## src/rtl/qpsk_symbol_upsampler.sv

```systemverilog
`default_nettype none
// ============================================================================
// qpsk_symbol_upsampler : repeats or zero-stuffs each QPSK symbol SPS times
// onto an AXI-Stream DAC sample stream.            Revision: 1.0
// ============================================================================
module qpsk_symbol_upsampler #(
  parameter int SPS = 4
) (
  input  logic        clk,
  input  logic        reset,
  input  logic [31:0] axis_in_tdata,
  input  logic        axis_in_tvalid,
  input  logic        axis_in_tlast,
  output logic        axis_in_tready,
  output logic [31:0] axis_out_tdata,
  output logic        axis_out_tvalid,
  output logic        axis_out_tlast,
  input  logic        axis_out_tready,
  input  logic        cfg_zero_stuff,
  output logic [15:0] underflow_cnt
);

  localparam logic [3:0] LAST_PHASE = 4'(SPS - 1);

  typedef enum logic [1:0] {
    IDLE = 2'd0,
    RUN  = 2'd1,
    FILL = 2'd2
  } state_t;

  state_t      state;
  logic [3:0]  phase;
  logic [31:0] sym;
  logic        sym_last;
  logic        sym_zs;

  logic [31:0] fifo_data [2];
  logic [1:0]  fifo_last;
  logic        wr_ptr;
  logic        rd_ptr;
  logic [1:0]  fifo_count;

  logic        fifo_empty;
  logic        push;
  logic        pop;
  logic        out_upd;
  logic [31:0] head_data;
  logic        head_last;

  assign fifo_empty     = (fifo_count == 2'd0);
  assign axis_in_tready = (fifo_count < 2'd2);
  assign push           = axis_in_tvalid && axis_in_tready;
  assign head_data      = fifo_data[rd_ptr];
  assign head_last      = fifo_last[rd_ptr];
  assign out_upd        = !axis_out_tvalid || axis_out_tready;

  // A symbol leaves the FIFO only when the output register is free to take
  // its phase-0 beat, so pop and load always coincide.
  always_comb begin
    pop = 1'b0;
    if (out_upd && !fifo_empty) begin
      case (state)
        IDLE:    pop = 1'b1;
        FILL:    pop = 1'b1;
        RUN:     pop = (phase == LAST_PHASE);
        default: pop = 1'b0;
      endcase
    end
  end

  always_ff @(posedge clk) begin
    if (push) begin
      fifo_data[wr_ptr] <= axis_in_tdata;
      fifo_last[wr_ptr] <= axis_in_tlast;
    end
  end

  always_ff @(posedge clk or posedge reset) begin
    if (reset) begin
      wr_ptr     <= 1'b0;
      rd_ptr     <= 1'b0;
      fifo_count <= 2'd0;
    end else begin
      if (push) wr_ptr <= ~wr_ptr;
      if (pop)  rd_ptr <= ~rd_ptr;
      case ({push, pop})
        2'b10:   fifo_count <= fifo_count + 2'd1;
        2'b01:   fifo_count <= fifo_count - 2'd1;
        default: fifo_count <= fifo_count;
      endcase
    end
  end

  always_ff @(posedge clk or posedge reset) begin
    if (reset) begin
      state           <= IDLE;
      phase           <= 4'd0;
      sym             <= 32'd0;
      sym_last        <= 1'b0;
      sym_zs          <= 1'b0;
      axis_out_tdata  <= 32'd0;
      axis_out_tvalid <= 1'b0;
      axis_out_tlast  <= 1'b0;
      underflow_cnt   <= 16'd0;
    end else if (out_upd) begin
      if (pop) begin
        // SPS >= 2, so phase 0 is never the tlast beat
        state           <= RUN;
        phase           <= 4'd0;
        sym             <= head_data;
        sym_last        <= head_last;
        sym_zs          <= cfg_zero_stuff;
        axis_out_tdata  <= head_data;
        axis_out_tvalid <= 1'b1;
        axis_out_tlast  <= 1'b0;
      end else begin
        case (state)
          IDLE: begin
            axis_out_tdata  <= 32'd0;
            axis_out_tvalid <= 1'b0;
            axis_out_tlast  <= 1'b0;
          end
          RUN: begin
            if (phase == LAST_PHASE) begin
              phase          <= 4'd0;
              axis_out_tdata <= 32'd0;
              axis_out_tlast <= 1'b0;
              if (sym_last) begin
                state           <= IDLE;
                axis_out_tvalid <= 1'b0;
              end else begin
                state           <= FILL;
                axis_out_tvalid <= 1'b1;
                if (underflow_cnt != 16'hFFFF)
                  underflow_cnt <= underflow_cnt + 16'd1;
              end
            end else begin
              phase           <= phase + 4'd1;
              axis_out_tdata  <= sym_zs ? 32'd0 : sym;
              axis_out_tvalid <= 1'b1;
              axis_out_tlast  <= sym_last && (phase + 4'd1 == LAST_PHASE);
            end
          end
          FILL: begin
            axis_out_tdata  <= 32'd0;
            axis_out_tvalid <= 1'b1;
            axis_out_tlast  <= 1'b0;
          end
          default: begin
            state           <= IDLE;
            phase           <= 4'd0;
            axis_out_tdata  <= 32'd0;
            axis_out_tvalid <= 1'b0;
            axis_out_tlast  <= 1'b0;
          end
        endcase
      end
    end
  end

endmodule
`default_nettype wire

```

## config.mk

```make
export PLATFORM = asap7
export DESIGN_NAME = qpsk_symbol_upsampler
export DESIGN_NICKNAME = d
export VERILOG_FILES = /design/src/rtl/qpsk_symbol_upsampler.sv
export SDC_FILE = /design/constraint.sdc
export NUM_CORES = 1
export LEC_CHECK = 0
export ABC_AREA = 1
export BUFFER_PORTS_ARGS = -buffer_cell BUFx2_ASAP7_75t_R
export CORE_MARGIN = 2
export CORE_UTILIZATION = 55
export CORNER = BC
export DETAILED_ROUTE_END_ITERATION = 8
export GPL_TIMING_DRIVEN = 0
export PLACE_DENSITY = 0.77
export RECOVER_POWER = 25
export SLEW_MARGIN = 40
export SYNTH_ARGS = -nofsm -noshare
export SYNTH_HDL_FRONTEND = slang
export SYNTH_SLANG_ARGS = --single-unit
export TNS_END_PERCENT = 1
```

## constraint.sdc

```tcl
# times in ps, capacitances in fF
create_clock -name clk -period 230 [get_ports clk]
set_input_delay 23 -clock clk [delete_from_list [all_inputs] [get_ports clk]]
set_output_delay 23 -clock clk [all_outputs]
set_load 0.5 [all_outputs]
```

## asap7_excerpts/config.mk

```make
# Some lines of asap7/config.mk
# A value set with ?= is a default, which the design's own settings replace.
export DONT_USE_CELLS          = *x1p*_ASAP7* *xp*_ASAP7*
export DONT_USE_CELLS          += SDF* ICG*
export IO_PLACER_H             ?= M4
export IO_PLACER_V             ?= M5
export MIN_ROUTING_LAYER       ?= M2
export MIN_CLK_ROUTING_LAYER   ?= M4
export MAX_ROUTING_LAYER       ?= M7
```

## asap7_excerpts/tech.lef

```lef
# Some lines of asap7/lef/asap7_tech_1x_201209.lef
LAYER M1
  TYPE ROUTING ;
  DIRECTION VERTICAL ;
  PITCH 0.036 ;
  WIDTH 0.018 ;
END M1
LAYER M2
  TYPE ROUTING ;
  DIRECTION HORIZONTAL ;
  WIDTH 0.018 ;
  PITCH 0.045 0.036 ;
END M2
LAYER M3
  TYPE ROUTING ;
  DIRECTION VERTICAL ;
  PITCH 0.036 ;
  WIDTH 0.018 ;
END M3
LAYER M4
  TYPE ROUTING ;
  DIRECTION HORIZONTAL ;
  PITCH 0.048 ;
  WIDTH 0.024 ;
END M4
LAYER M5
  TYPE ROUTING ;
  DIRECTION VERTICAL ;
  PITCH 0.048 ;
  WIDTH 0.024 ;
END M5
LAYER M6
  TYPE ROUTING ;
  DIRECTION HORIZONTAL ;
  PITCH 0.064 ;
  WIDTH 0.032 ;
END M6
LAYER M7
  TYPE ROUTING ;
  DIRECTION VERTICAL ;
  PITCH 0.064 ;
  WIDTH 0.032 ;
  TYPE ROUTING ;
  DIRECTION VERTICAL ;
END M7
# Some lines of asap7/lef/asap7sc7p5t_28_R_1x_220121a.lef
SITE asap7sc7p5t
  CLASS CORE ;
  SIZE 0.054 BY 0.270 ;
END asap7sc7p5t
```

## asap7_excerpts/setRC.tcl

```tcl
# Some lines of asap7/setRC.tcl
# kohm/um and fF/um, for estimates until the routed wires are extracted.
set_layer_rc -layer M2 -resistance 4.62311E-02 -capacitance 1.84542E-01
set_layer_rc -layer M3 -resistance 3.63251E-02 -capacitance 1.53955E-01
set_layer_rc -layer M4 -resistance 2.03083E-02 -capacitance 1.89434E-01
set_layer_rc -layer M5 -resistance 1.93005E-02 -capacitance 1.71593E-01
set_layer_rc -layer M6 -resistance 1.18619E-02 -capacitance 1.76146E-01
set_layer_rc -layer M7 -resistance 1.25311E-02 -capacitance 1.47030E-01
set_wire_rc -signal -resistance 3.23151E-02 -capacitance 1.73323E-01
set_wire_rc -clock -resistance 5.13971E-02 -capacitance 1.44549E-01
```

## asap7_excerpts/cells.lib

```liberty
/* Excerpt of the cell library that the flow read, with its values unchanged. Cells: for some kinds
   of gate, the type with the most total area after synthesis of the first run. Some cells of the
   worst setup path after synthesis of the first run are included. Some of that path's arcs have
   their delay table, in full. All files have the units and conditions of the first. Everything else
   is left out. */
/* asap7/lib/NLDM/asap7sc7p5t_AO_RVT_FF_nldm_211120.lib.gz */
library (asap7sc7p5t_AO_RVT_FF_nldm_211120) {
  delay_model : table_lookup;
  capacitive_load_unit (1,ff);
  leakage_power_unit : "1pW";
  time_unit : "1ps";
  voltage_unit : "1V";
  nom_temperature : 0;
  nom_voltage : 0.77;
  operating_conditions (PVT_0P77V_0C) {
    process : 1;
    temperature : 0;
    voltage : 0.77;
  }
  cell (AO21x1_ASAP7_75t_R) {
    area : 0.08748;
    leakage_power () {
      value : 82.0151;
    }
    pin (Y) {
      direction : output;
      function : "(A1 * A2) + (B)";
    }
    pin (A1) {
      direction : input;
      capacitance : 0.620008;
      rise_capacitance : 0.620008;
      fall_capacitance : 0.611597;
    }
    pin (A2) {
      direction : input;
      capacitance : 0.634173;
      rise_capacitance : 0.634173;
      fall_capacitance : 0.634001;
    }
    pin (B) {
      direction : input;
      capacitance : 0.634463;
      rise_capacitance : 0.626818;
      fall_capacitance : 0.634463;
    }
  }
}
/* asap7/lib/NLDM/asap7sc7p5t_INVBUF_RVT_FF_nldm_220122.lib.gz */
library (asap7sc7p5t_INVBUF_RVT_FF_nldm_211120) {
  lu_table_template (delay_template_7x7_x1) {
    variable_1 : input_net_transition;
    variable_2 : total_output_net_capacitance;
  }
  cell (INVx1_ASAP7_75t_R) {
    area : 0.04374;
    leakage_power () {
      value : 32.6162;
    }
    pin (Y) {
      direction : output;
      function : "!A";
    }
    pin (A) {
      direction : input;
      capacitance : 0.683716;
      rise_capacitance : 0.683678;
      fall_capacitance : 0.683716;
    }
  }
  cell (INVx3_ASAP7_75t_R) {
    area : 0.0729;
    pin (Y) {
      direction : output;
      function : "!A";
      timing () {
        related_pin : "A";
        timing_sense : negative_unate;
        timing_type : combinational;
        cell_fall (delay_template_7x7_x1) {
          index_1 ("5, 10, 20, 40, 80, 160, 320");
          index_2 ("1.44, 2.88, 5.76, 11.52, 23.04, 46.08, 92.16");
          values ( \
            "3.94595, 5.15738, 7.41293, 11.901, 20.8236, 38.685, 74.3975", \
            "4.88319, 6.47355, 8.99894, 13.435, 22.4194, 40.3153, 75.9561", \
            "6.05869, 8.23703, 11.5694, 16.7122, 25.6521, 43.4184, 79.0566", \
            "7.5174, 10.3766, 14.8628, 21.7159, 32.1808, 49.7489, 85.6011", \
            "9.16174, 12.9761, 18.9832, 28.1473, 41.9186, 62.8259, 98.5197", \
            "10.7417, 15.8353, 23.78, 36.1412, 54.7289, 82.2742, 124.39", \
            "11.5176, 18.3699, 29.0326, 45.4385, 70.5542, 107.662, 162.674" \
          );
        }
      }
    }
    pin (A) {
      direction : input;
      capacitance : 1.95945;
      rise_capacitance : 1.95867;
      fall_capacitance : 1.95945;
    }
  }
}
/* asap7/lib/NLDM/asap7sc7p5t_SIMPLE_RVT_FF_nldm_211120.lib.gz */
library (asap7sc7p5t_SIMPLE_RVT_FF_nldm_250407) {
  lu_table_template (delay_template_7x7) {
    variable_1 : input_net_transition;
    variable_2 : total_output_net_capacitance;
  }
  cell (NAND2x1_ASAP7_75t_R) {
    area : 0.08748;
    cell_leakage_power : 73.0228;
    leakage_power () {
      value : 73.0228;
    }
    pin (Y) {
      direction : output;
      function : "(!A) + (!B)";
    }
    pin (A) {
      direction : input;
      capacitance : 1.07898;
      rise_capacitance : 1.07898;
      fall_capacitance : 1.04531;
    }
    pin (B) {
      direction : input;
      capacitance : 1.08055;
      rise_capacitance : 1.07894;
      fall_capacitance : 1.08055;
    }
  }
  cell (NOR3x1_ASAP7_75t_R) {
    area : 0.16038;
    pin (Y) {
      direction : output;
      function : "(!A * !B * !C)";
      timing () {
        related_pin : "B";
        timing_sense : negative_unate;
        timing_type : combinational;
        cell_fall (delay_template_7x7) {
          index_1 ("5, 10, 20, 40, 80, 160, 320");
          index_2 ("0.72, 1.44, 2.88, 5.76, 11.52, 23.04, 46.08");
          values ( \
            "8.40637, 10.2052, 13.6794, 20.475, 33.9215, 60.7056, 114.203", \
            "9.85096, 11.6699, 15.1826, 22.0241, 35.4982, 62.2836, 115.812", \
            "12.4117, 14.5672, 18.2707, 25.1415, 38.6709, 65.4916, 119.049", \
            "15.9457, 18.6904, 23.5015, 31.4062, 45.0915, 71.9408, 125.494", \
            "20.7883, 24.4235, 30.5755, 40.8467, 57.4381, 84.9124, 138.49", \
            "27.8126, 32.4058, 40.4233, 53.8723, 75.5262, 109.448, 164.545", \
            "38.0671, 43.9657, 54.4301, 71.7294, 100.177, 144.355, 213.124" \
          );
        }
      }
    }
    pin (A) {
      direction : input;
      capacitance : 1.43523;
      rise_capacitance : 1.43523;
      fall_capacitance : 1.43052;
    }
    pin (B) {
      direction : input;
      capacitance : 1.39649;
      rise_capacitance : 1.34722;
      fall_capacitance : 1.39649;
    }
    pin (C) {
      direction : input;
      capacitance : 1.3572;
      rise_capacitance : 1.30257;
      fall_capacitance : 1.3572;
    }
  }
}
/* asap7/lib/NLDM/asap7sc7p5t_SEQ_RVT_FF_nldm_220123.lib */
library (asap7sc7p5t_SEQ_RVT_FF_nldm_220123) {
  lu_table_template (delay_template_7x7) {
    variable_1 : input_net_transition;
    variable_2 : total_output_net_capacitance;
  }
  cell (DFFASRHQNx1_ASAP7_75t_R) {
    area : 0.37908;
    leakage_power () {
      value : 190.671;
    }
    pin (QN) {
      direction : output;
      function : "IQN";
      timing () {
        related_pin : "CLK";
        timing_sense : non_unate;
        timing_type : rising_edge;
        cell_fall (delay_template_7x7) {
          index_1 ("5, 10, 20, 40, 80, 160, 320");
          index_2 ("0.72, 1.44, 2.88, 5.76, 11.52, 23.04, 46.08");
          values ( \
            "36.5224, 40.4407, 46.7566, 56.3899, 71.9257, 99.6584, 153.253", \
            "38.0546, 41.9779, 48.2945, 57.9249, 73.4601, 101.169, 154.744", \
            "40.8568, 44.7739, 51.0991, 60.73, 76.2625, 103.966, 157.508", \
            "45.0069, 48.9207, 55.2367, 64.8754, 80.4174, 108.155, 161.747", \
            "50.5199, 54.4289, 60.7485, 70.3828, 85.9414, 113.695, 167.257", \
            "57.7569, 61.6462, 67.9493, 77.5765, 93.1119, 120.851, 174.49", \
            "66.8251, 70.6945, 76.9778, 86.5942, 102.135, 129.85, 183.41" \
          );
        }
      }
    }
    pin (CLK) {
      direction : input;
      capacitance : 0.503152;
      rise_capacitance : 0.503152;
      fall_capacitance : 0.502958;
    }
    pin (D) {
      direction : input;
      capacitance : 0.623429;
      rise_capacitance : 0.623429;
      fall_capacitance : 0.620511;
    }
    pin (RESETN) {
      direction : input;
      capacitance : 0.802909;
      rise_capacitance : 0.802909;
      fall_capacitance : 0.800303;
    }
    pin (SETN) {
      direction : input;
      capacitance : 1.16446;
      rise_capacitance : 1.16211;
      fall_capacitance : 1.16446;
    }
    ff (IQN,IQNN) {
      clear : "!SETN";
      clocked_on : "CLK";
      next_state : "!D";
      preset : "!RESETN";
    }
  }
}
```

## Word level (Yosys, flattened, before mapping)

Memory sizes are Yosys's and may differ from the RTL's.
Cells that the tools add are included.

- Flip-flop bits (word level): 96
- Bits in writable memories: 64
- Input bits: 38
- Output and inout port bits: 51
- Memories kept: 1

Memories:

| memory | depth | bits a word | rd ports | clocked after memory_dff | wr ports | RTL line | source |
|---|---|---|---|---|---|---|---|
| fifo_data | 2 | 32 | 1 | 0 | 1 | 37 | `logic [31:0] fifo_data [2];` |

- Add/subtract/negate cells: 4
- Order comparisons: 4
- Equal/unequal tests: 9
- Multiplexer cells: 28
- Bitwise operators: 4
- Reduce and logical (&&, ||, !) cells: 15

Operators with widths:

| kind | count |
|---|---|
| two-way mux 32 bit | 4 |
| adder 16 x 1 -> 16 bit, second input constant | 1 |
| inequality test 16 bit, second input constant | 1 |
| two-way mux 1 bit | 12 |
| equality test 4 x 2 -> 1 bit, second input constant | 2 |
| two-way mux 4 bit | 2 |
| one-hot mux 2 bit (2 select lines) | 2 |
| one-hot mux 4 bit (2 select lines) | 1 |
| two-way mux 2 bit | 3 |
| AND reduction 6 bit | 1 |
| adder 4 x 1 -> 4 bit, second input constant | 1 |
| equality test 2 x 1 -> 1 bit, second input constant | 2 |
| equality test 2 bit, second input constant | 2 |
| logical AND 1 bit | 4 |
| zero test 2 bit | 2 |
| less-than comparator 1 x 2 -> 1 bit, second input constant | 2 |
| NOT 1 bit | 4 |
| one-hot mux 1 bit (2 select lines) | 2 |
| AND reduction 2 bit | 2 |
| inequality test 3 bit, second input constant | 1 |
| AND reduction 3 bit | 1 |
| adder 2 x 1 -> 2 bit, second input constant | 1 |
| bitwise mux 2 bit | 1 |
| zero test 1 bit | 2 |
| 8 further kinds | 8 |

## Longest topological paths before layout

Gate-level depths: netlist of the first run.

- Word-level depth: 6
- Mapped depth: 10
- Mapped depth without buffers: 9

## Worst setup path after synthesis of the first run

No wires, ideal clock.

- Path type: register to register
- Start point: register axis_out_tvalid
- End point: register underflow_cnt[0]
- Setup time: 14.7 ps
- Arrival time: 200.7 ps
- Data required time: 215.3 ps
- Setup slack: 14.6 ps
- Stages on the path, launching flop included: 10
- Path buffers: 1
- Period minus slack after synthesis: 215.4 ps
- Cells stage by stage: DFFASRHQNx1 > NOR2x2 > INVx3 > OAI21x1 > INVx2 > NAND2x1 > NOR3x1 > NAND2x1 > BUFx3 > XOR2x2

- Longest elaborated chain between the ends: 6

Ends and longest elaborated chain:

| item | RTL line | source |
|---|---|---|
| start, declared | 16 | `output logic axis_out_tvalid,` |
| start signal, assigned | 102 | `axis_out_tvalid <= 1'b0;` |
| start signal, assigned | 114 | `axis_out_tvalid <= 1'b1;` |
| start signal, assigned | 120 | `axis_out_tvalid <= 1'b0;` |
| zero test 1 bit * | 55 | `assign out_upd = !axis_out_tvalid \|\| axis_out_tready;` |
| logical OR 1 bit * | 55 |  |
| logical AND 1 bit | 61 | `if (out_upd && !fifo_empty) begin` |
| two-way mux 1 bit | 61 |  |
| NOT 1 bit (no source line) | - |  |
| AND reduction 6 bit (no source line) * | - |  |
| end signal, assigned | 135 | `underflow_cnt <= underflow_cnt + 16'd1;` |
| end, declared | 20 | `output logic [15:0] underflow_cnt` |

Every way passes the cells marked *; elsewhere a longest branch is shown, timed or not.
A chain may end at the register's enable or synchronous reset.

## Final worst setup path of the first run

Ends and elaborated chain as after synthesis.

## The excerpt's cells in the synthesized netlist of the first run

Cells by type:

| library cell | count | area of all instances (um^2) |
|---|---|---|
| DFFASRHQNx1 | 94 | 35.634 |
| AO21x1 | 105 | 9.185 |
| NAND2x1 | 99 | 8.661 |
| INVx1 | 158 | 6.911 |
| NOR3x1 | 1 | 0.160 |
| INVx3 | 1 | 0.073 |
| types not in the excerpt (24) | 344 | 49.076 |
| total | 802 | 109.700 |

## Worst setup path after synthesis of the first run, arc by arc

No wires, ideal clock.

- Path type: register to register
- Launch clock arrival: 0.0 ps

Arcs:

| library cell | arc | transitions | slew at the input (ps) | fanout | load capacitance (fF) | arc delay (ps) | arrival at the output (ps) |
|---|---|---|---|---|---|---|---|
| DFFASRHQNx1 | CLK -> QN | rise -> fall | 0.0 | 2 | 2.79 | 44.8 | 44.8 |
| NOR2x2 | A -> Y | fall -> rise | 26.4 | 8 | 7.23 | 19.3 | 64.1 |
| INVx3 | A -> Y | rise -> fall | 26.7 | 8 | 5.96 | 12.9 | 77.0 |
| OAI21x1 | B -> Y | fall -> rise | 15.9 | 6 | 4.53 | 13.4 | 90.4 |
| INVx2 | A -> Y | rise -> fall | 34.9 | 3 | 2.31 | 10.5 | 100.9 |
| NAND2x1 | A -> Y | fall -> rise | 13.0 | 3 | 3.07 | 16.9 | 117.7 |
| NOR3x1 | B -> Y | rise -> fall | 24.1 | 2 | 1.68 | 16.1 | 133.8 |
| NAND2x1 | A -> Y | fall -> rise | 18.0 | 3 | 1.96 | 15.5 | 149.3 |
| BUFx3 | A -> Y | rise -> rise | 18.8 | 10 | 10.63 | 24.5 | 173.8 |
| XOR2x2 | A -> Y | rise -> rise | 24.3 | 1 | 0.62 | 26.9 | 200.7 |

- Arrival time: 200.7 ps
- Data required time: 215.3 ps
- Setup slack: 14.6 ps

==> results.toml, run 1 <==
[outcome]
status = "complete, no violations"

[sta]
worstMarginPinSlew_ps = 123
fmax_ghz = 4.47
period_share_pct = 97.2
fin_skew_ps = 4.48
rsz0062_at_grt = "yes"
layout_setup_ws_ps = 6.38
timing.slew.headroom_pct = 61.4
slew_viol_final = 0
final-setup-viol-count = 0
hold_viol = 0
layout_min_cycle_time_ps = 224
fin_hold_ws_ps = 1.69

[power]
switching_share_pct = 35.8
comb_power_share_pct = 39.6
finalPower_w = 0.00515
ir_drop_uv = 11100
p_sw_w = 0.00185
leakagePower_nw = 66.9
internal_power_w = 0.00331
seqPwrFrac_pct = 38.4
power.density_nw_per_um2 = 38200
pwr-share-clk_pct = 22.0

[layout]
fillers = 1026
regArea_sq_um = 54.9
areaGrowthSynthToFinish_pct = 23.0
insertedDiodeCount = 0
multiInputGateArea_sq_um = 44.8
drive_gt1_share_pct = 27.2
final_area_sq_um = 135
final_nets = 1109

[place]
dp_hpwl_um = 1560
place_ws_ps = -11.5
numPortBuffers = 88
finalWeightedCongestion = 0.552
dpl-instance-area_sq_um = 124

[setup_path]
arrival_ps = 271
r2r_cells = 9
crit_type = "flip-flop to flip-flop"
end_kind = "flip-flop"
crit_path_max_fanout = 10
required_ps = 277
startpoint = "axis_out_tvalid$_DFFE_PP0P_"
reg2reg_setup_slack_ps = 6
reg2reg_to = "underflow_cnt[0]$_DFFE_PP0P_"
start_kind = "flip-flop"
endpoint = "underflow_cnt[0]$_DFFE_PP0P_"
r2r-start = "axis_out_tvalid$_DFFE_PP0P_"

[yosys]
yosysWarnings = 1
synth_cell_type_count = 30
yosysMostFrequentCell = "INVx1"
async_reset_ff_share_pct = 58.8
yosys-top-cells-area = "DFFASRHQNx1 (32%), DFFHQNx1 (18%), AO21x1 (8.4%), NAND2x1 (7.9%), INVx1 (6.3%)"
synth_ff_type = "DFFASRHQNx1"
synth_top_area_share_pct = 32.5
ys_seq_elements = 160
ys_seq_area_share_pct = 50.0
synthTopCellsByCount = "INVx1 (158), AO21x1 (105), NAND2x1 (99), DFFASRHQNx1 (94), NOR2x1 (74)"
netlist_instances = 802
syn_area_sq_um = 110
synth_area_per_cell_sq_um = 0.137
netlist.top_cell.by_area = "DFFASRHQNx1"

[clocking]
cts_tree = "done"
clockBufferDepth = 2
htreeDepth = 4
cts.sinks = 160
clkLatencyLatePin_ps = 63
path_clk_slew_ps = 13
cts_root_buf = "BUFx4"
cts_made_buffers = 17

[die]
die-width_um = 18.1
rows = 51
core-area_sq_um = 193
die_area_sq_um = 328
start_util_pct = 56.7
fp.dieH_um = 18.1
num_io_pins = 89

[grt]
grt_pass1_vias = 6865
grt_pass1_wl_um = 3460
globalRoute.busiestLayer = "M2"
grt_max_degree = 36
gr-total-overflow = 0
use_m4_pct = 2.37
grt.total_usage_pct = 8.10
m3_usage_pct = 16.4
grt_util_m2_pct = 18.6

[job]
cap_violations = 0

[drt]
wl_um = 2130
ant_nets = 0
drc = 0
num_vias = 7433
viasPerCell = 6.27
wire_per_inst_um = 1.80
firstDrtPassIters = 4
drtIter0Drc = 111

[min_path]
min_path_type = "input port to flip-flop"
==> per-layer routing <==
metal / routed length [um] / share of wire [%] / vias up
M1: - / - / 2938
M2: 806 / 38 / 4053
M3: 1070 / 50 / 377
M4: 186 / 8.7 / 63
M5: 65 / 3.1 / 2
M6: 0 / 0 / 0
M7: 0 / 0 / -
==> layout by cell type, fill, tap and decap left out, types with 3 or more instances in the layout <==
cell type      n
BUFx24         3
NAND2x1       98
AO21x1       105
DFFHQNx1      66
NOR2x1        74
BUFx2        189
AND3x1         6
AND2x2         3
AOI22x1       32
NAND3x1        6
OA21x2        33
BUFx10        16
INVx1        157
OAI21x1       49
TIEHIx1       94
INVx2          3
BUFx3          6
INVx3          4
XOR2x2        18
DFFASRHQNx1   94
==> worst min-delay path by stage <==
stage	startpoint	to	slack, ps	depth (start not counted)
6_report	axis_in_tdata[28]	fifo_data[0][28]$_DFFE_PP_	2	5
5_1_grt	axis_in_tdata[25]	fifo_data[0][25]$_DFFE_PP_	0.06	5
4_1_cts	axis_in_tdata[8]	fifo_data[1][8]$_DFFE_PP_	0.05	5
3_5_place_dp	sym[4]$_DFFE_PP0P_	sym[4]$_DFFE_PP0P_	38	1
3_3_place_gp	sym[23]$_DFFE_PP0P_	sym[23]$_DFFE_PP0P_	37	1
2_1_floorplan	cfg_zero_stuff	sym_zs$_DFFE_PP0P_	26	1
==> sequential cells by signal, summed over array words and instances, names as in the netlist <==
name             cells
wr_ptr               1
sym_last             1
axis_out_tlast       1
sym_zs               1
underflow_cnt       16
fifo_data           64
fifo_last            2
sym                 32
phase                4
rd_ptr               1
state                2
fifo_count           2
axis_out_tvalid      1
axis_out_tdata      32
==> stage by stage <==
stage	util, %	instances	setup TNS (ps)
finish	69.8	1186	0
detailed placement	64.0	1087	-377
floorplan	-	895	0
global route	69.8	1186	-0.124
global placement	63.7	1085	-2253
CTS	69.7	1179	-0.419
==> kinds of logic after synthesis <==
logic type	share of synthesized area, %
AO/OA/AOI/OAI	21.2
buffers and inverters	9.16
AND/OR/NAND/NOR	16.6
flip-flops	50.0
XOR/XNOR	2.92
other	0.0399
==> area by class of cell <==
cell class	instances	share of cell area [%]
sequential	160	40.7
multi-input combinational	440	33.2
timing repair buffer	157	8.53
inverter	161	5.28
clock buffer	25	4.16
tie	94	3.05
buffer	40	2.27
tap	102	2.21
clock inverter	7	0.616
==> critical path, cell delays in order (launching register included) <==
cell and delay (ps):
DFFASRHQNx1 50, NOR2x2 15, INVx3 13, OAI21x1 16
INVx2 14, NAND2x2 15, NOR3x1 16, NAND2x1 20
BUFx6f 20, XOR2x2 26
==> power groups by stage <==
stage	Clock, W	Sequential [W]	Combinational [W]
floorplan	0	0.00198	0.00163
global placement	0	0.00201	0.00197
detailed placement	0	0.00201	0.00199
CTS	0.00114	0.00198	0.00203
global route	0.00117	0.00200	0.00215
finish	0.00114	0.00198	0.00204
==> repair_timing <==
item,in CTS,in global routing
hold buffers,59,4
resized for setup,2,5
pin swaps,1,2
hold endpoints to repair,96,6
setup buffers,1,3
endpoints found under the setup margin,73,20
(Power assumes the default switching activity.)
==> run 2, diff against run 1 <==
Settings changed: CTS_BUF_LIST from default to BUFx4_ASAP7_75t_R BUFx8_ASAP7_75t_R.
==> results.toml, run 2 (synthesis results as in run 1) <==
[outcome]
status = "complete, no violations"

[die]
fp.dieH_um = 18.1
die_area_sq_um = 328
num_io_pins = 89
rows = 51
die-width_um = 18.1
start_util_pct = 56.7
core-area_sq_um = 193

[sta]
fin_skew_ps = 5.02
rsz0062_at_grt = "no"
worstMarginPinSlew_ps = 169
timing.slew.headroom_pct = 47.3
layout_min_cycle_time_ps = 226
finalSetupTns_ps = 0
fmax_ghz = 4.42
final-setup-viol-count = 0
hold_viol = 0
layout_setup_ws_ps = 3.53
slew_viol_final = 0
period_share_pct = 98.5

[setup_path]
end_kind = "flip-flop"
crit_path_max_fanout = 10
startpoint = "axis_out_tvalid$_DFFE_PP0P_"
r2r-start = "axis_out_tvalid$_DFFE_PP0P_"
required_ps = 276
start_kind = "flip-flop"
crit_type = "flip-flop to flip-flop"
arrival_ps = 272

[power]
leakagePower_nw = 63.7
ir_drop_uv = 11100
power.density_nw_per_um2 = 36700

[clocking]
clockBufferDepth = 2
clkLatencyLatePin_ps = 61
cts_root_buf = "BUFx4"
cts_made_buffers = 17
cts_tree = "done"
cts.sinks = 160
path_clk_slew_ps = 14
htreeDepth = 4

[layout]
top_register = "fifo_data"
final_area_sq_um = 131
fillers = 1048
largestRegisters = "fifo_data: 64 flops, axis_out_tdata: 32 flops, sym: 32 flops"
largest_reg_flops = 64
mostFrequentLayoutCell = "BUFx2"
insertedDiodeCount = 0
drive_gt1_share_pct = 25.7
final_cell_mix = "BUFx2 (169), INVx1 (157), AO21x1 (105), NAND2x1 (98)"
areaGrowthSynthToFinish_pct = 19.8
final_nets = 1087

[drt]
wl_m2_um = 809
firstDrtPassIters = 4
drc = 0
wl_m3_um = 1040
route.m4.wl_um = 178
drtIter0Drc = 114
num_vias = 7276
wl_um = 2090
viasPerCell = 6.25
ant_nets = 0
wire_per_inst_um = 1.80

[grt]
gr-total-overflow = 0
grt_pass1_wl_um = 3380
grt_max_degree = 36
grt_pass1_vias = 6700
grt.total_usage_pct = 7.93

[min_path]
min_from = "axis_out_tready"
min_path_type = "input port to flip-flop"

[place]
place_ws_ps = -11.5
finalWeightedCongestion = 0.552
numPortBuffers = 88
dp_hpwl_um = 1560
dpl-instance-area_sq_um = 124

[job]
cap_violations = 0
==> run 2: changes by cell type in the layout (fill, tap and decap cells not counted), moves of 3 or more <==
cell / previous run / this run
BUFx8: 2 / 19
INVx4: 1 / 4
BUFx2: 189 / 169
BUFx10: 16 / 0
BUFx24: 3 / 0
==> run 2: layout make-up <==
| class | count | area (sq um) | area share [%] |
|---|---|---|---|
| tie cells | 94 | 4.11 | 3.13 |
| well taps | 102 | 2.97 | 2.26 |
| multi-input cells | 440 | 44.8 | 34.1 |
| clock buffers | 20 | 3.43 | 2.61 |
| repair buffers | 135 | 9.89 | 7.52 |
| flip-flops and latches | 160 | 54.9 | 41.8 |
| clock inverters | 12 | 1.21 | 0.921 |
| plain buffers | 40 | 3.05 | 2.32 |
| inverters | 161 | 7.12 | 5.41 |
==> run 2: power by group <==
part / switching, W / internal [W]
registers: 0.000259 / 0.00172
logic: 0.00116 / 0.000866
clock network: 0.000409 / 0.000414
==> run 2: what timing repair did <==
item | in CTS | in global routing
endpoints found under the setup margin | 73 | 18
pin swaps | 2 | 1
hold endpoints to repair | 94 | 7
gates cloned | 0 | 0
setup buffers | 2 | 1
gates resized for setup | 2 | 4
hold buffers | 40 | 2
==> run 2: per-layer routing <==
metal / GRT usage [%] / up-vias / part of all wire [%]
M4: 2.46 / 65 / 8.5
M3: 16.0 / 374 / 50
M2: 18.3 / 3943 / 39
M1: - / 2894 / -
M6: 0 / 0 / 0
M7: 0 / - / 0
M5: 1.95 / 0 / 2.9
==> run 2: per-stage QoR <==
| step | total power, W | hold slack, ps | std cells | utilization (%) |
|---|---|---|---|---|
| after floorplan | 0.00361 | 25.9 | 895 | - |
| after global placement | 0.00397 | 37.3 | 1085 | 63.7 |
| after detailed placement | 0.00400 | 37.7 | 1087 | 64.0 |
| after CTS | 0.00483 | 0.785 | 1161 | 68.1 |
| after global routing | 0.00499 | 0.277 | 1164 | 68.0 |
| final | 0.00482 | 0.320 | 1164 | 68.0 |
==> run 2: path summary, 6_finish.rpt <==
kind	endpoint	cells past startpoint	slack (ps)
worst max-delay path	underflow_cnt[0]$_DFFE_PP0P_	9	4
worst min-delay path	axis_out_tdata[16]$_DFFE_PP0P_	4	0.3
worst max register to register	underflow_cnt[0]$_DFFE_PP0P_	9	4
worst min register to register	sym[4]$_DFFE_PP0P_	1	37
max in group asynchronous	axis_out_tdata[27]$_DFFE_PP0P_	6	81
min in group asynchronous	underflow_cnt[2]$_DFFE_PP0P_	5	36
==> run 2: critical path: stages (launching register included) <==
cell	delay [ps]
DFFASRHQNx1	50
NOR2x2	15
INVx3	13
OAI21x1	16
INVx2	14
NAND2x2	15
NOR3x1	16
NAND2x1	19
BUFx6f	20
XOR2x2	26
==> run 3, diff against run 2 <==
--- a/config.mk
+++ b/config.mk
@@ -9,3 +9,2 @@
 export BUFFER_PORTS_ARGS = -buffer_cell BUFx2_ASAP7_75t_R
-export CORE_MARGIN = 2
 export CORE_UTILIZATION = 55
--- a/constraint.sdc
+++ b/constraint.sdc
@@ -4,2 +4,2 @@
 set_output_delay 23 -clock clk [all_outputs]
-set_load 0.5 [all_outputs]
+set_load 2 [all_outputs]
==> results.toml, run 3 (synthesis results as in run 1) <==
[outcome]
status = "complete, no violations"

[die]
start_util_pct = 55.4
core-area_sq_um = 198
num_io_pins = 89
fp.dieH_um = 16.1
die-width_um = 16.1
rows = 52
die_area_sq_um = 260

[grt]
gr-total-overflow = 0
grt_max_degree = 36
grt.total_usage_pct = 9.43
grt_pass1_wl_um = 3200
grt_pass1_vias = 6701

[place]
numPortBuffers = 88
dp_hpwl_um = 1450
finalWeightedCongestion = 0.549
dpl-instance-area_sq_um = 124

[clocking]
cts_made_buffers = 17
clkLatencyLatePin_ps = 59
cts_root_buf = "BUFx4"
cts.sinks = 160
cts_tree = "done"
htreeDepth = 4
clockBufferDepth = 2
path_clk_slew_ps = 14

[power]
ir_drop_uv = 10600
finalPower_w = 0.00487
power.density_nw_per_um2 = 36900
leakagePower_nw = 64.3

[sta]
worstMarginPinSlew_ps = 200
fin_hold_ws_ps = 3.17
fin_skew_ps = 4.78
layout_min_cycle_time_ps = 223
timing.slew.headroom_pct = 37.5
slew_viol_final = 0
period_share_pct = 96.7
fmax_ghz = 4.49
final-setup-viol-count = 0
rsz0062_at_grt = "yes"
hold_viol = 0

[layout]
largest_reg_flops = 64
final_cell_mix = "BUFx2 (170), INVx1 (157), AO21x1 (105), NAND2x1 (98)"
mostFrequentLayoutCell = "BUFx2"
largestRegisters = "fifo_data: 64 flops, axis_out_tdata: 32 flops, sym: 32 flops"
areaGrowthSynthToFinish_pct = 20.3
insertedDiodeCount = 0
drive_gt1_share_pct = 26.5
final_area_sq_um = 132
final_nets = 1098
top_register = "fifo_data"

[min_path]
worstHoldPathCells = 5
min_path_type = "input port to flip-flop"

[setup_path]
arrival_ps = 264
crit_chain = "NOR2x2, NAND3x1, NOR3x2, NAND3x1, NAND2x1, BUFx2, OAI21x1"
crit_path_frequent_cell = "NAND3x1"
crit_path_max_fanout = 10
end_kind = "flip-flop"
crit_type = "flip-flop to flip-flop"
start_kind = "flip-flop"
required_ps = 272
critical_path.max_stage_delay_ps = 55
cpMaxStageDelayCell = "DFFASRHQNx1"
r2r_cells = 7

[drt]
drc = 0
num_vias = 7365
wl_m2_um = 782
route.m4.wl_um = 192
ant_nets = 0
wl_um = 1970
wl_m3_um = 949
wire_per_inst_um = 1.67
viasPerCell = 6.26
drtIter0Drc = 154
firstDrtPassIters = 4

[job]
cap_violations = 0
[run 3: worst max-delay path: cells and delay by family (launching register included)]
family                 cells  cell delay (ps)
AND/OR/NAND/NOR            5               98
flip-flops                 1               55
buffers and inverters      1               32
AO/OA/AOI/OAI              1               15
[run 3: what timing repair did]
item,CTS,global route
hold buffers,42,1
hold endpoints to repair,101,6
pin swaps,2,3
setup buffers,1,12
setup endpoints to repair,73,18
resized for setup,2,2
[run 3: per-layer routing]
metal / vias to the layer above / part of all wire [%] / global-route usage [%]
M1: 2916 / - / -
M2: 4011 / 40 / 23.6
M5: 0 / 2.2 / 2.24
M6: 0 / 0 / 0
M4: 53 / 9.8 / 2.61
M7: - / 0 / 0
M3: 385 / 48 / 17.9
[run 3: final timing paths]
| path | start | end | slack, ps |
|---|---|---|---|
| min | axis_in_tdata[20] | fifo_data[0][20]$_DFFE_PP_ | 3 |
| max reg2reg | underflow_cnt[1]$_DFFE_PP0P_ | underflow_cnt[7]$_DFFE_PP0P_ | 7 |
| min reg2reg | sym[7]$_DFFE_PP0P_ | sym[7]$_DFFE_PP0P_ | 38 |
| max | underflow_cnt[1]$_DFFE_PP0P_ | underflow_cnt[7]$_DFFE_PP0P_ | 7 |
| min in group asynchronous | reset | underflow_cnt[5]$_DFFE_PP0P_ | 48 |
| max in group asynchronous | reset | sym[11]$_DFFE_PP0P_ | 18 |
[run 3: where the power goes]
part | internal [W] | switching, W
combinational | 0.000880 | 0.00122
clock | 0.000400 | 0.000392
sequential | 0.00172 | 0.000267
[run 3: metrics by stage]
stage	util (%)	TNS (ps)	cells	setup WS, ps
after detailed placement	62.6	-212	1089	-8.89
after global routing	66.7	-1.31	1177	-1.31
after floorplan	-	0	895	14.6
after global placement	62.3	-1904	1087	-20.5
after CTS	66.4	-1.93	1164	-1.93
final	66.7	0	1177	7.48
[run 3: layout make-up]
cell class | instances | area, sq um
Buffer | 40 | 2.97
Clock buffer | 20 | 3.35
Clock inverter | 12 | 0.889
Fill cell | 1073 | 65.9
Inverter | 161 | 7.13
Multi-Input combinational cell | 440 | 44.8
Sequential cell | 160 | 54.9
Tap cell | 104 | 3.03
Tie cell | 94 | 4.11
Timing Repair Buffer | 146 | 10.8
